$ cat src/rtl/seq_pkg.sv
// Shared constants for the serial pattern generator: state encoding and default pattern.
package seq_pkg;

    localparam int unsigned SEQ_PAT_W = 4;
    localparam int unsigned SEQ_CNT_W = 8;

    localparam logic [SEQ_PAT_W-1:0] SEQ_PAT_0111 = 4'b0111;

    localparam logic [1:0] ST_IDLE  = 2'd0;
    localparam logic [1:0] ST_SHIFT = 2'd1;
    localparam logic [1:0] ST_GAP   = 2'd2;
    localparam logic [1:0] ST_DONE  = 2'd3;

endpackage

$ cat src/rtl/seq_down_counter.sv
// Loadable saturating down-counter with last/zero flags.
module seq_down_counter #(
    parameter int unsigned CNT_W = 8
) (
    input  logic             clk,
    input  logic             rst,
    input  logic             load,
    input  logic [CNT_W-1:0] load_val,
    input  logic             dec,
    output logic             last_c,
    output logic             zero_c
);

    logic [CNT_W-1:0] cnt_q;

    // Load has priority over decrement; decrement stops at zero.
    always_ff @(posedge clk or negedge rst) begin
        if (!rst) begin
            cnt_q <= '0;
        end else if (load) begin
            cnt_q <= load_val;
        end else if (dec && (cnt_q != '0)) begin
            cnt_q <= cnt_q - CNT_W'(1);
        end
    end

    // last_c: the next decrement brings the count to zero.
    assign last_c = (cnt_q == CNT_W'(1));
    assign zero_c = (cnt_q == '0);

endmodule

$ cat src/rtl/seq_pattern_gen.sv
// Serial pattern transmitter: sends PATTERN MSB-first num_reps times over a
// valid/ready link, with an optional idle gap between repetitions.
module seq_pattern_gen
    import seq_pkg::*;
#(
    parameter int unsigned       PAT_W   = SEQ_PAT_W,
    parameter logic [PAT_W-1:0]  PATTERN = PAT_W'(SEQ_PAT_0111),
    parameter int unsigned       CNT_W   = SEQ_CNT_W
) (
    input  logic             clk,
    input  logic             rst,
    input  logic             start,
    input  logic [CNT_W-1:0] num_reps,
    input  logic [CNT_W-1:0] gap_len,
    input  logic             out_ready,
    output logic             serial_out,
    output logic             out_valid,
    output logic             busy,
    output logic             done
);

    localparam int unsigned      IDX_W   = (PAT_W > 1) ? $clog2(PAT_W) : 1;
    localparam logic [IDX_W-1:0] IDX_MSB = IDX_W'(PAT_W - 1);

    logic [1:0]       state_q, state_nxt;
    logic [IDX_W-1:0] bit_idx_q, bit_idx_nxt;
    logic [CNT_W-1:0] gap_q, gap_nxt;

    logic reps_load, reps_dec, reps_last_c, reps_zero_c;
    logic gap_load, gap_dec, gap_last_c, gap_zero_c;
    logic beat_c;

    logic serial_nxt, valid_nxt, busy_nxt, done_nxt;

    assign beat_c = out_valid & out_ready;

    // Remaining repetitions, loaded from num_reps on an accepted start.
    seq_down_counter #(.CNT_W(CNT_W)) u_reps_cnt (
        .clk      (clk),
        .rst      (rst),
        .load     (reps_load),
        .load_val (num_reps),
        .dec      (reps_dec),
        .last_c   (reps_last_c),
        .zero_c   (reps_zero_c)
    );

    // Idle cycles left in the current gap, reloaded from the latched gap length.
    seq_down_counter #(.CNT_W(CNT_W)) u_gap_cnt (
        .clk      (clk),
        .rst      (rst),
        .load     (gap_load),
        .load_val (gap_q),
        .dec      (gap_dec),
        .last_c   (gap_last_c),
        .zero_c   (gap_zero_c)
    );

    // State, bit index and latched gap length.
    always_ff @(posedge clk or negedge rst) begin
        if (!rst) begin
            state_q   <= ST_IDLE;
            bit_idx_q <= '0;
            gap_q     <= '0;
        end else begin
            state_q   <= state_nxt;
            bit_idx_q <= bit_idx_nxt;
            gap_q     <= gap_nxt;
        end
    end

    // Next-state, bit index and counter control.
    always_comb begin
        state_nxt   = state_q;
        bit_idx_nxt = bit_idx_q;
        gap_nxt     = gap_q;
        reps_load   = 1'b0;
        reps_dec    = 1'b0;
        gap_load    = 1'b0;
        gap_dec     = 1'b0;
        case (state_q)
            ST_IDLE: begin
                if (start) begin
                    reps_load   = 1'b1;
                    gap_nxt     = gap_len;
                    bit_idx_nxt = IDX_MSB;
                    state_nxt   = (num_reps == '0) ? ST_DONE : ST_SHIFT;
                end
            end
            ST_SHIFT: begin
                if (beat_c) begin
                    if (bit_idx_q == '0) begin
                        reps_dec    = 1'b1;
                        bit_idx_nxt = IDX_MSB;
                        if (reps_last_c || reps_zero_c) begin
                            state_nxt = ST_DONE;
                        end else if (gap_q != '0) begin
                            gap_load  = 1'b1;
                            state_nxt = ST_GAP;
                        end
                    end else begin
                        bit_idx_nxt = bit_idx_q - IDX_W'(1);
                    end
                end
            end
            ST_GAP: begin
                gap_dec = 1'b1;
                if (gap_last_c || gap_zero_c) begin
                    bit_idx_nxt = IDX_MSB;
                    state_nxt   = ST_SHIFT;
                end
            end
            ST_DONE: begin
                state_nxt = ST_IDLE;
            end
            default: begin
                state_nxt = ST_IDLE;
            end
        endcase
    end

    // Output values for the upcoming cycle, decoded from the next state.
    always_comb begin
        serial_nxt = 1'b0;
        valid_nxt  = 1'b0;
        busy_nxt   = (state_nxt != ST_IDLE);
        done_nxt   = (state_nxt == ST_DONE);
        if (state_nxt == ST_SHIFT) begin
            valid_nxt  = 1'b1;
            serial_nxt = PATTERN[bit_idx_nxt];
        end
    end

    // Registered outputs.
    always_ff @(posedge clk or negedge rst) begin
        if (!rst) begin
            serial_out <= 1'b0;
            out_valid  <= 1'b0;
            busy       <= 1'b0;
            done       <= 1'b0;
        end else begin
            serial_out <= serial_nxt;
            out_valid  <= valid_nxt;
            busy       <= busy_nxt;
            done       <= done_nxt;
        end
    end

endmodule

$ cat config.mk
export PLATFORM = ihp-sg13g2
export DESIGN_NAME = seq_pattern_gen
export DESIGN_NICKNAME = d
export VERILOG_FILES = /design/src/rtl/seq_pkg.sv /design/src/rtl/seq_down_counter.sv /design/src/rtl/seq_pattern_gen.sv
export SDC_FILE = /design/constraint.sdc
export NUM_CORES = 1
export LEC_CHECK = 0
export BUFFER_PORTS_ARGS = -buffer_cell sg13g2_buf_2
export CORE_MARGIN = 30
export CORE_UTILIZATION = 55
export DETAILED_ROUTE_END_ITERATION = 6
export GPL_ROUTABILITY_DRIVEN = 0
export PLACE_DENSITY_LB_ADDON = 0.25
export RECOVER_POWER = 100
export SETUP_SLACK_MARGIN = 0.3
export SYNTH_ARGS = -nofsm -noshare
export SYNTH_HDL_FRONTEND = slang
export SYNTH_HIERARCHICAL = 1
export SYNTH_SLANG_ARGS = --single-unit
$ cat constraint.sdc
create_clock -name clk -period 2 [get_ports clk]
set_clock_uncertainty 0.1 [all_clocks]
set_input_delay 0.3 -clock clk [delete_from_list [all_inputs] [get_ports clk]]
set_output_delay 0.3 -clock clk [all_outputs]
set_load 0.02 [all_outputs]
==> flow_summary.ini, run 1 <==
[routing]
postRouteWirelength_um = 5261
remaining_drc_errors = 0
dr.first_iter.drc_count = 70
wl_per_cell_um = 24.13
drtPass1Iterations = 4
metal4WireLength_um = 139
wl_metal2_um = 3038
postRouteAntennaNets = 0
vias_per_cell = 6.252
vias = 1363
routed.top_layer = Metal4
wl_metal3_um = 2084

[clocking]
clk_latency_ns = 0.22
cts_tree = done
cts_max_path_buffers = 2
cts_buffers = 9
postCtsSetupBuffers = 0
htree_levels = 3
cts_root_buffer = buf_4
path_clk_slew_ns = 0.04
clock-sinks = 32

[place]
post-dp-hpwl_um = 4177
io_buffers = 23
pre_cts_ws_ns = 0.4702
dp_cells = 209
dpl-instance-area_sq_mm = 0.003349

[sta]
tns_ns = 0
drv_fanout = 0
whs_ns = 0.1563
setup_violations = 0
hold_viol = 0
rsz0062_at_grt = false
worst_slew_pin_slew_ns = 0.3060
worst_slack_ns = 0.4422
relSlewSlack = 0.8779
finalCritPeriodShare = 0.7789
fmax_mhz = 641.9
drv_slew = 0
period_needed_ns = 1.558

[floorplanning]
die_h_um = 134.8
dieArea_sq_mm = 0.01817
tapCellCount = 0
core_area_sq_mm = 0.005343
num_rows = 19
die_w_um = 134.8
io_pins = 24
start_util = 0.5759

[outcome]
outcome = finished clean

[global_routing]
grt_pass1_vias = 1344
grt_pass1_wl_um = 8114
antenna_found_initial = 0
grt_max_degree = 9
track_usage = 0.04150
overflow = 0

[synth]
synthesis.area_sq_mm = 0.003077
synth.avg_cell_area_sq_um = 17.39
ys_warn_count = 5
syn_inst = 177
seq_area_frac_synth = 0.5095
synth_cell_types = 27
syn_nets = 197
ys_ff_latch = 32

[setup_path]
cp-end-kind = flop
crit_fanout = 7
worst_ep_required_time_ns = 1.98
arrival_ns = 1.54
worstSetupPathType = flop to flop
start_kind = flop

[flow_run]
cap_violations = 0

[finish]
n_antenna_cell = 0
instances_no_fill = 218
area_delta_synth_final_pct = 12.09
utilization = 0.6455
finalInstanceArea_sq_mm = 0.003449
n_fill_cell = 262
layout-drive-gt1-share = 0.1651
final_nets = 240

[power_and_ir_drop]
power_density_mw_per_mm2 = 660.5
power_mw = 2.278
leakage_nw = 137.3
peakVddDrop_v = 0.004764

[hold_path]
hp-class = input port to flop
==> routing by layer <==
layer | up-vias | GRT usage
Metal4 | 0 | 0
Metal3 | 24 | 0.05952
Metal5 | - | 0
Metal2 | 609 | 0.1126
Metal1 | 730 | -
==> cell usage in the layout (no fill, tap or decap), types with 5 or more instances in the layout <==
cell | Yosys | layout
buf_4 | 0 | 9
nor3_1 | 8 | 8
nor4_1 | 3 | 5
dfrbpq_1 | 32 | 32
o21ai_1 | 15 | 15
nor2b_1 | 11 | 11
nand2_1 | 14 | 14
nand3_1 | 8 | 8
inv_1 | 18 | 18
mux2_1 | 17 | 17
a22oi_1 | 6 | 6
buf_1 | 2 | 17
buf_2 | 1 | 18
nor2_1 | 6 | 6
a21oi_1 | 10 | 10
==> where the power goes <==
| group | internal (mW) | total (mW) | switching, mW |
|---|---|---|---|
| clock network | 0.164 | 0.300 | 0.136 |
| registers | 1.26 | 1.44 | 0.176 |
| logic | 0.282 | 0.538 | 0.255 |
==> cell type report <==
| type | count | area (sq um) | area share |
|---|---|---|---|
| sequential | 32 | 1568 | 0.4545 |
| multi-input combinational | 124 | 1366 | 0.3961 |
| timing repair buffer | 35 | 286.7 | 0.08311 |
| clock buffer | 9 | 130.6 | 0.03787 |
| inverter | 18 | 97.98 | 0.02841 |
==> worst max-delay path: stages (launching register included) <==
cell and delay, ns:
dfrbpq_1 0.21, nor3_1 0.16, nand2_1 0.21, nor3_1 0.17
nor4_1 0.08, nor2b_1 0.09, nand2_1 0.05, nor2_1 0.04
buf_1 0.13, nor2b_1 0.09, a22oi_1 0.08
==> repair_timing <==
item                       in CTS  in global routing
setup endpoints to repair       0                  5
resized for setup               0                  1
hold buffers                    0                  0
==> flip-flops by register name (all words and copies together) (netlist names) <==
register,flops
done,1
u_gap_cnt/cnt_q,8
bit_idx_q,2
serial_out,1
out_valid,1
gap_q,8
state_q,2
busy,1
u_reps_cnt/cnt_q,8
==> cell usage after synthesis, drive strengths merged <==
cell / number / area [sq um]
and3: 1 / 12.70
nand4: 2 / 21.77
nand2b: 4 / 41.73
buf: 3 / 23.59
nand3: 8 / 72.58
or2: 2 / 18.14
a221oi: 2 / 29.03
nor3: 10 / 105.2
mux2: 18 / 328.4
nor2b: 11 / 99.79
nor2: 8 / 65.32
xnor2: 1 / 14.52
inv: 18 / 97.98
nand2: 14 / 101.6
dfrbpq: 32 / 1568
a21oi: 10 / 90.72
and2: 2 / 18.14
nor4: 8 / 141.5
o21ai: 15 / 136.1
a21o: 2 / 25.40
a22oi: 6 / 65.09
==> worst paths after layout <==
| check | depth (start not counted) | end | slack [ns] | startpoint |
|---|---|---|---|---|
| max in group asynchronous | 3 | u_gap_cnt/cnt_q[6] | 1.12 | rst |
| min in group asynchronous | 2 | out_valid | 0.38 | rst |
| worst min-delay path | 3 | u_reps_cnt/cnt_q[5] | 0.16 | num_reps[5] |
| worst max-delay path | 10 | u_gap_cnt/cnt_q[2] | 0.44 | u_reps_cnt/cnt_q[6] |
| worst max register to register | 10 | u_gap_cnt/cnt_q[2] | 0.44 | u_reps_cnt/cnt_q[6] |
| worst min register to register | 2 | u_gap_cnt/cnt_q[5] | 0.22 | gap_q[5] |
==> cells by family (layout without fill, tap and decap cells) <==
group,count (synthesis),in the layout,share of synthesized area
DFF,32,32,0.5095
buffers and inverters,21,62,0.03951
xor gates and xnor gates,1,1,0.004717
AOI/OAI and AO/OA,35,35,0.1126
muxes,18,18,0.1067
and+or+nand+nor,70,70,0.2270
Note: power is estimated with default switching activity, not from simulation.
==> run 2, diff against run 1 <==
Settings changed: ABC_AREA from default to 1.
Clock period 2 ns to 1.5 ns, I/O delays scaled along.
==> run 2 against run 1 <==
Effect of this change: global-route usage rose by 0.64 points; via count increased by 31%; non-clock buffer count increased by 29; core utilization rose by 7.1 points; largest cell class is now multi-input combinational cells.
==> flow_summary.ini, run 2 <==
[outcome]
outcome = finished clean

[synth]
synthTopCellsByCount = 80 x nand2_1, 33 x inv_1, 32 x dfrbpq_1, 21 x nor2_1, 15 x nand2_2
yosysMostFrequentCell = nand2_1
synth_top_flop_cell = dfrbpq_1
synth.avg_cell_area_sq_um = 13.58
synthSimpleGateAreaFrac = 0.3730
seq_area_frac_synth = 0.4526
syn_inst = 255
synth_comb_area_leader = simple AND/OR/NAND/NOR gates
ys_ff_latch = 32
synth-compound-area-share = 0.05603
syn_nets = 275
synthesis.area_sq_mm = 0.003464
synth_top_area_share = 0.4526
synthMuxAreaShare = 0.04191
synthDominantAreaCellType = dfrbpq_1
ys_warn_count = 5
synth_xor_area_frac = 0
synth_cell_types = 22
ys_top_cells_by_area = dfrbpq_1 45%, nand2_1 17%, inv_1 5.2%

[setup_path]
crit_buf_inv = 4
cp-end-kind = flop
worst_ep_required_time_ns = 1.51
arrival_ns = 1.36
crit_chain = nor2_2 > nand2_1 > nor2b_2 > nand2_1 > inv_2 > or2_1 > nor2_1 > nand2_2 > nor2_2 > inv_2 > nand2_2 > buf_8 > inv_8 > nand2_2 > nand2_1
start_kind = flop
cpLargestDelayFamily = simple AND/OR/NAND/NOR gates
cp_slowest_cell = dfrbpq_2
worst_path_largest_cell_delay_ns = 0.19
crit_fanout = 6
worstSetupPathType = flop to flop

[finish]
finalInstanceArea_sq_mm = 0.004266
n_antenna_cell = 0
final_common_cell = nand2_1
layout_common_cells = 73 x nand2_1, 45 x buf_1, 31 x inv_1, 22 x nand2_2, 20 x buf_2
n_fill_cell = 282
final_nets = 347
area_delta_synth_final_pct = 23.15
instances_no_fill = 331
utilization = 0.7168
layout-drive-gt1-share = 0.3112
top_regs = gap_q (8), u_gap_cnt/cnt_q (8), u_reps_cnt/cnt_q (8)

[power_and_ir_drop]
p_int_mw = 2.557
switchingPower_mw = 1.091
peakVddDrop_v = 0.006174
power_density_mw_per_mm2 = 855.2
clkPwrFrac = 0.129
leakage_nw = 131.9
combPwrFrac = 0.348
power_mw = 3.648
swShare = 0.2990
pwr-share-seq = 0.524

[floorplanning]
core_area_sq_mm = 0.005951
start_util = 0.5820
dieArea_sq_mm = 0.01942
io_pins = 24
die_w_um = 139.4
die_h_um = 139.4
tapCellCount = 0
num_rows = 20

[clocking]
path_clk_slew_ns = 0.04
clock-sinks = 32
cts_root_buffer = buf_4
htree_levels = 3
cts_tree = done
cts_buffers = 9
cts_max_path_buffers = 2
clk_latency_ns = 0.22

[routing]
vias_per_cell = 5.405
dr.first_iter.drc_count = 143
wl_metal3_um = 2442
drtPass1Iterations = 4
postRouteAntennaNets = 0
wl_per_cell_um = 20.29
postRouteWirelength_um = 6717
vias = 1789
remaining_drc_errors = 0
wl_metal2_um = 4055
metal4WireLength_um = 219

[sta]
rsz0062_at_grt = true
hold_viol = 0
setup_violations = 0
worst_slack_ns = 0.1447
period_needed_ns = 1.355
relSlewSlack = 0.9035
fmax_mhz = 737.9
finalCritPeriodShare = 0.9035
worst_slew_pin_slew_ns = 0.2419
tns_ns = 0
whs_ns = 0.09070
drv_slew = 0
drv_fanout = 0

[place]
dpl-instance-area_sq_mm = 0.003759
io_buffers = 23
pre_cts_ws_ns = 0.01542
post-dp-hpwl_um = 4686
dp_cells = 288

[global_routing]
overflow = 0
grt_pass1_vias = 1747
grt_pass1_wl_um = 10440
track_usage = 0.04788
antenna_found_initial = 0
grt_max_degree = 9

[flow_run]
cap_violations = 0

[hold_path]
hp-class = input port to flop
## run 2: cell types whose count changed after synthesis, moves of 9 or more
cell     before  now
inv_1        18   33
nor2_1        6   21
nor2_2        2   12
nand2_1      14   80
mux2_1       17    8
nand2_2       0   15
## run 2: cell families (layout without fill, tap and decap cells)
family / after synthesis / count (layout)
simple gates: 153 / 153
compound gates: 21 / 21
buf+inv: 41 / 117
mux: 8 / 8
flops: 32 / 32
## run 2: worst reg2reg max path: cells and delay by family, from the launching register on
| family | cells | stage delay, ns |
|---|---|---|
| AND/OR/NAND/NOR | 11 | 0.72 |
| flip-flops | 1 | 0.19 |
| buffers and inverters | 4 | 0.22 |
## run 2: area by class of cell
| type | instances | area (sq um) | area share |
|---|---|---|---|
| flip-flops and latches | 32 | 1593 | 0.3735 |
| multi-input cells | 182 | 1687 | 0.3956 |
| inverters | 38 | 237.7 | 0.05572 |
| repair buffers | 64 | 573.4 | 0.1344 |
| clock buffers | 15 | 174.2 | 0.04083 |
## run 2: path summary, 6_finish.rpt
| kind | to | slack (ns) | cells after the start | start |
|---|---|---|---|---|
| setup reg to reg | u_gap_cnt/cnt_q[2] | 0.14 | 15 | u_reps_cnt/cnt_q[4] |
| max in group asynchronous | u_gap_cnt/cnt_q[2] | 0.76 | 2 | rst |
| setup / recovery | u_gap_cnt/cnt_q[2] | 0.14 | 15 | u_reps_cnt/cnt_q[4] |
| hold reg to reg | u_gap_cnt/cnt_q[5] | 0.20 | 2 | u_gap_cnt/cnt_q[5] |
| min in group asynchronous | gap_q[3] | 0.23 | 1 | rst |
| hold / removal | gap_q[3] | 0.09 | 2 | gap_len[3] |
## run 2: metal layers
metal   global-route usage  vias up  share of wire
Metal1                   -      956              -
Metal2              0.1373      801           0.60
Metal3             0.06287       32           0.36
Metal4                   0        0          0.033
Metal5                   0        -              0
## run 2: power groups by stage
stage                     sequential [mW]  combinational (mW)  clock (mW)
final                                1.91                1.27       0.470
after global placement               1.89                1.03           0
after CTS                            1.90                1.16       0.478
after floorplan                      1.86               0.819           0
after global routing                 1.94                1.40       0.520
after detailed placement             1.90                1.05           0
## run 2: repair_timing
action	in CTS	in global routing
pin swaps	8	10
endpoints found under the setup margin	10	17
resized for setup	22	22
setup buffers	16	12
hold buffers	0	0
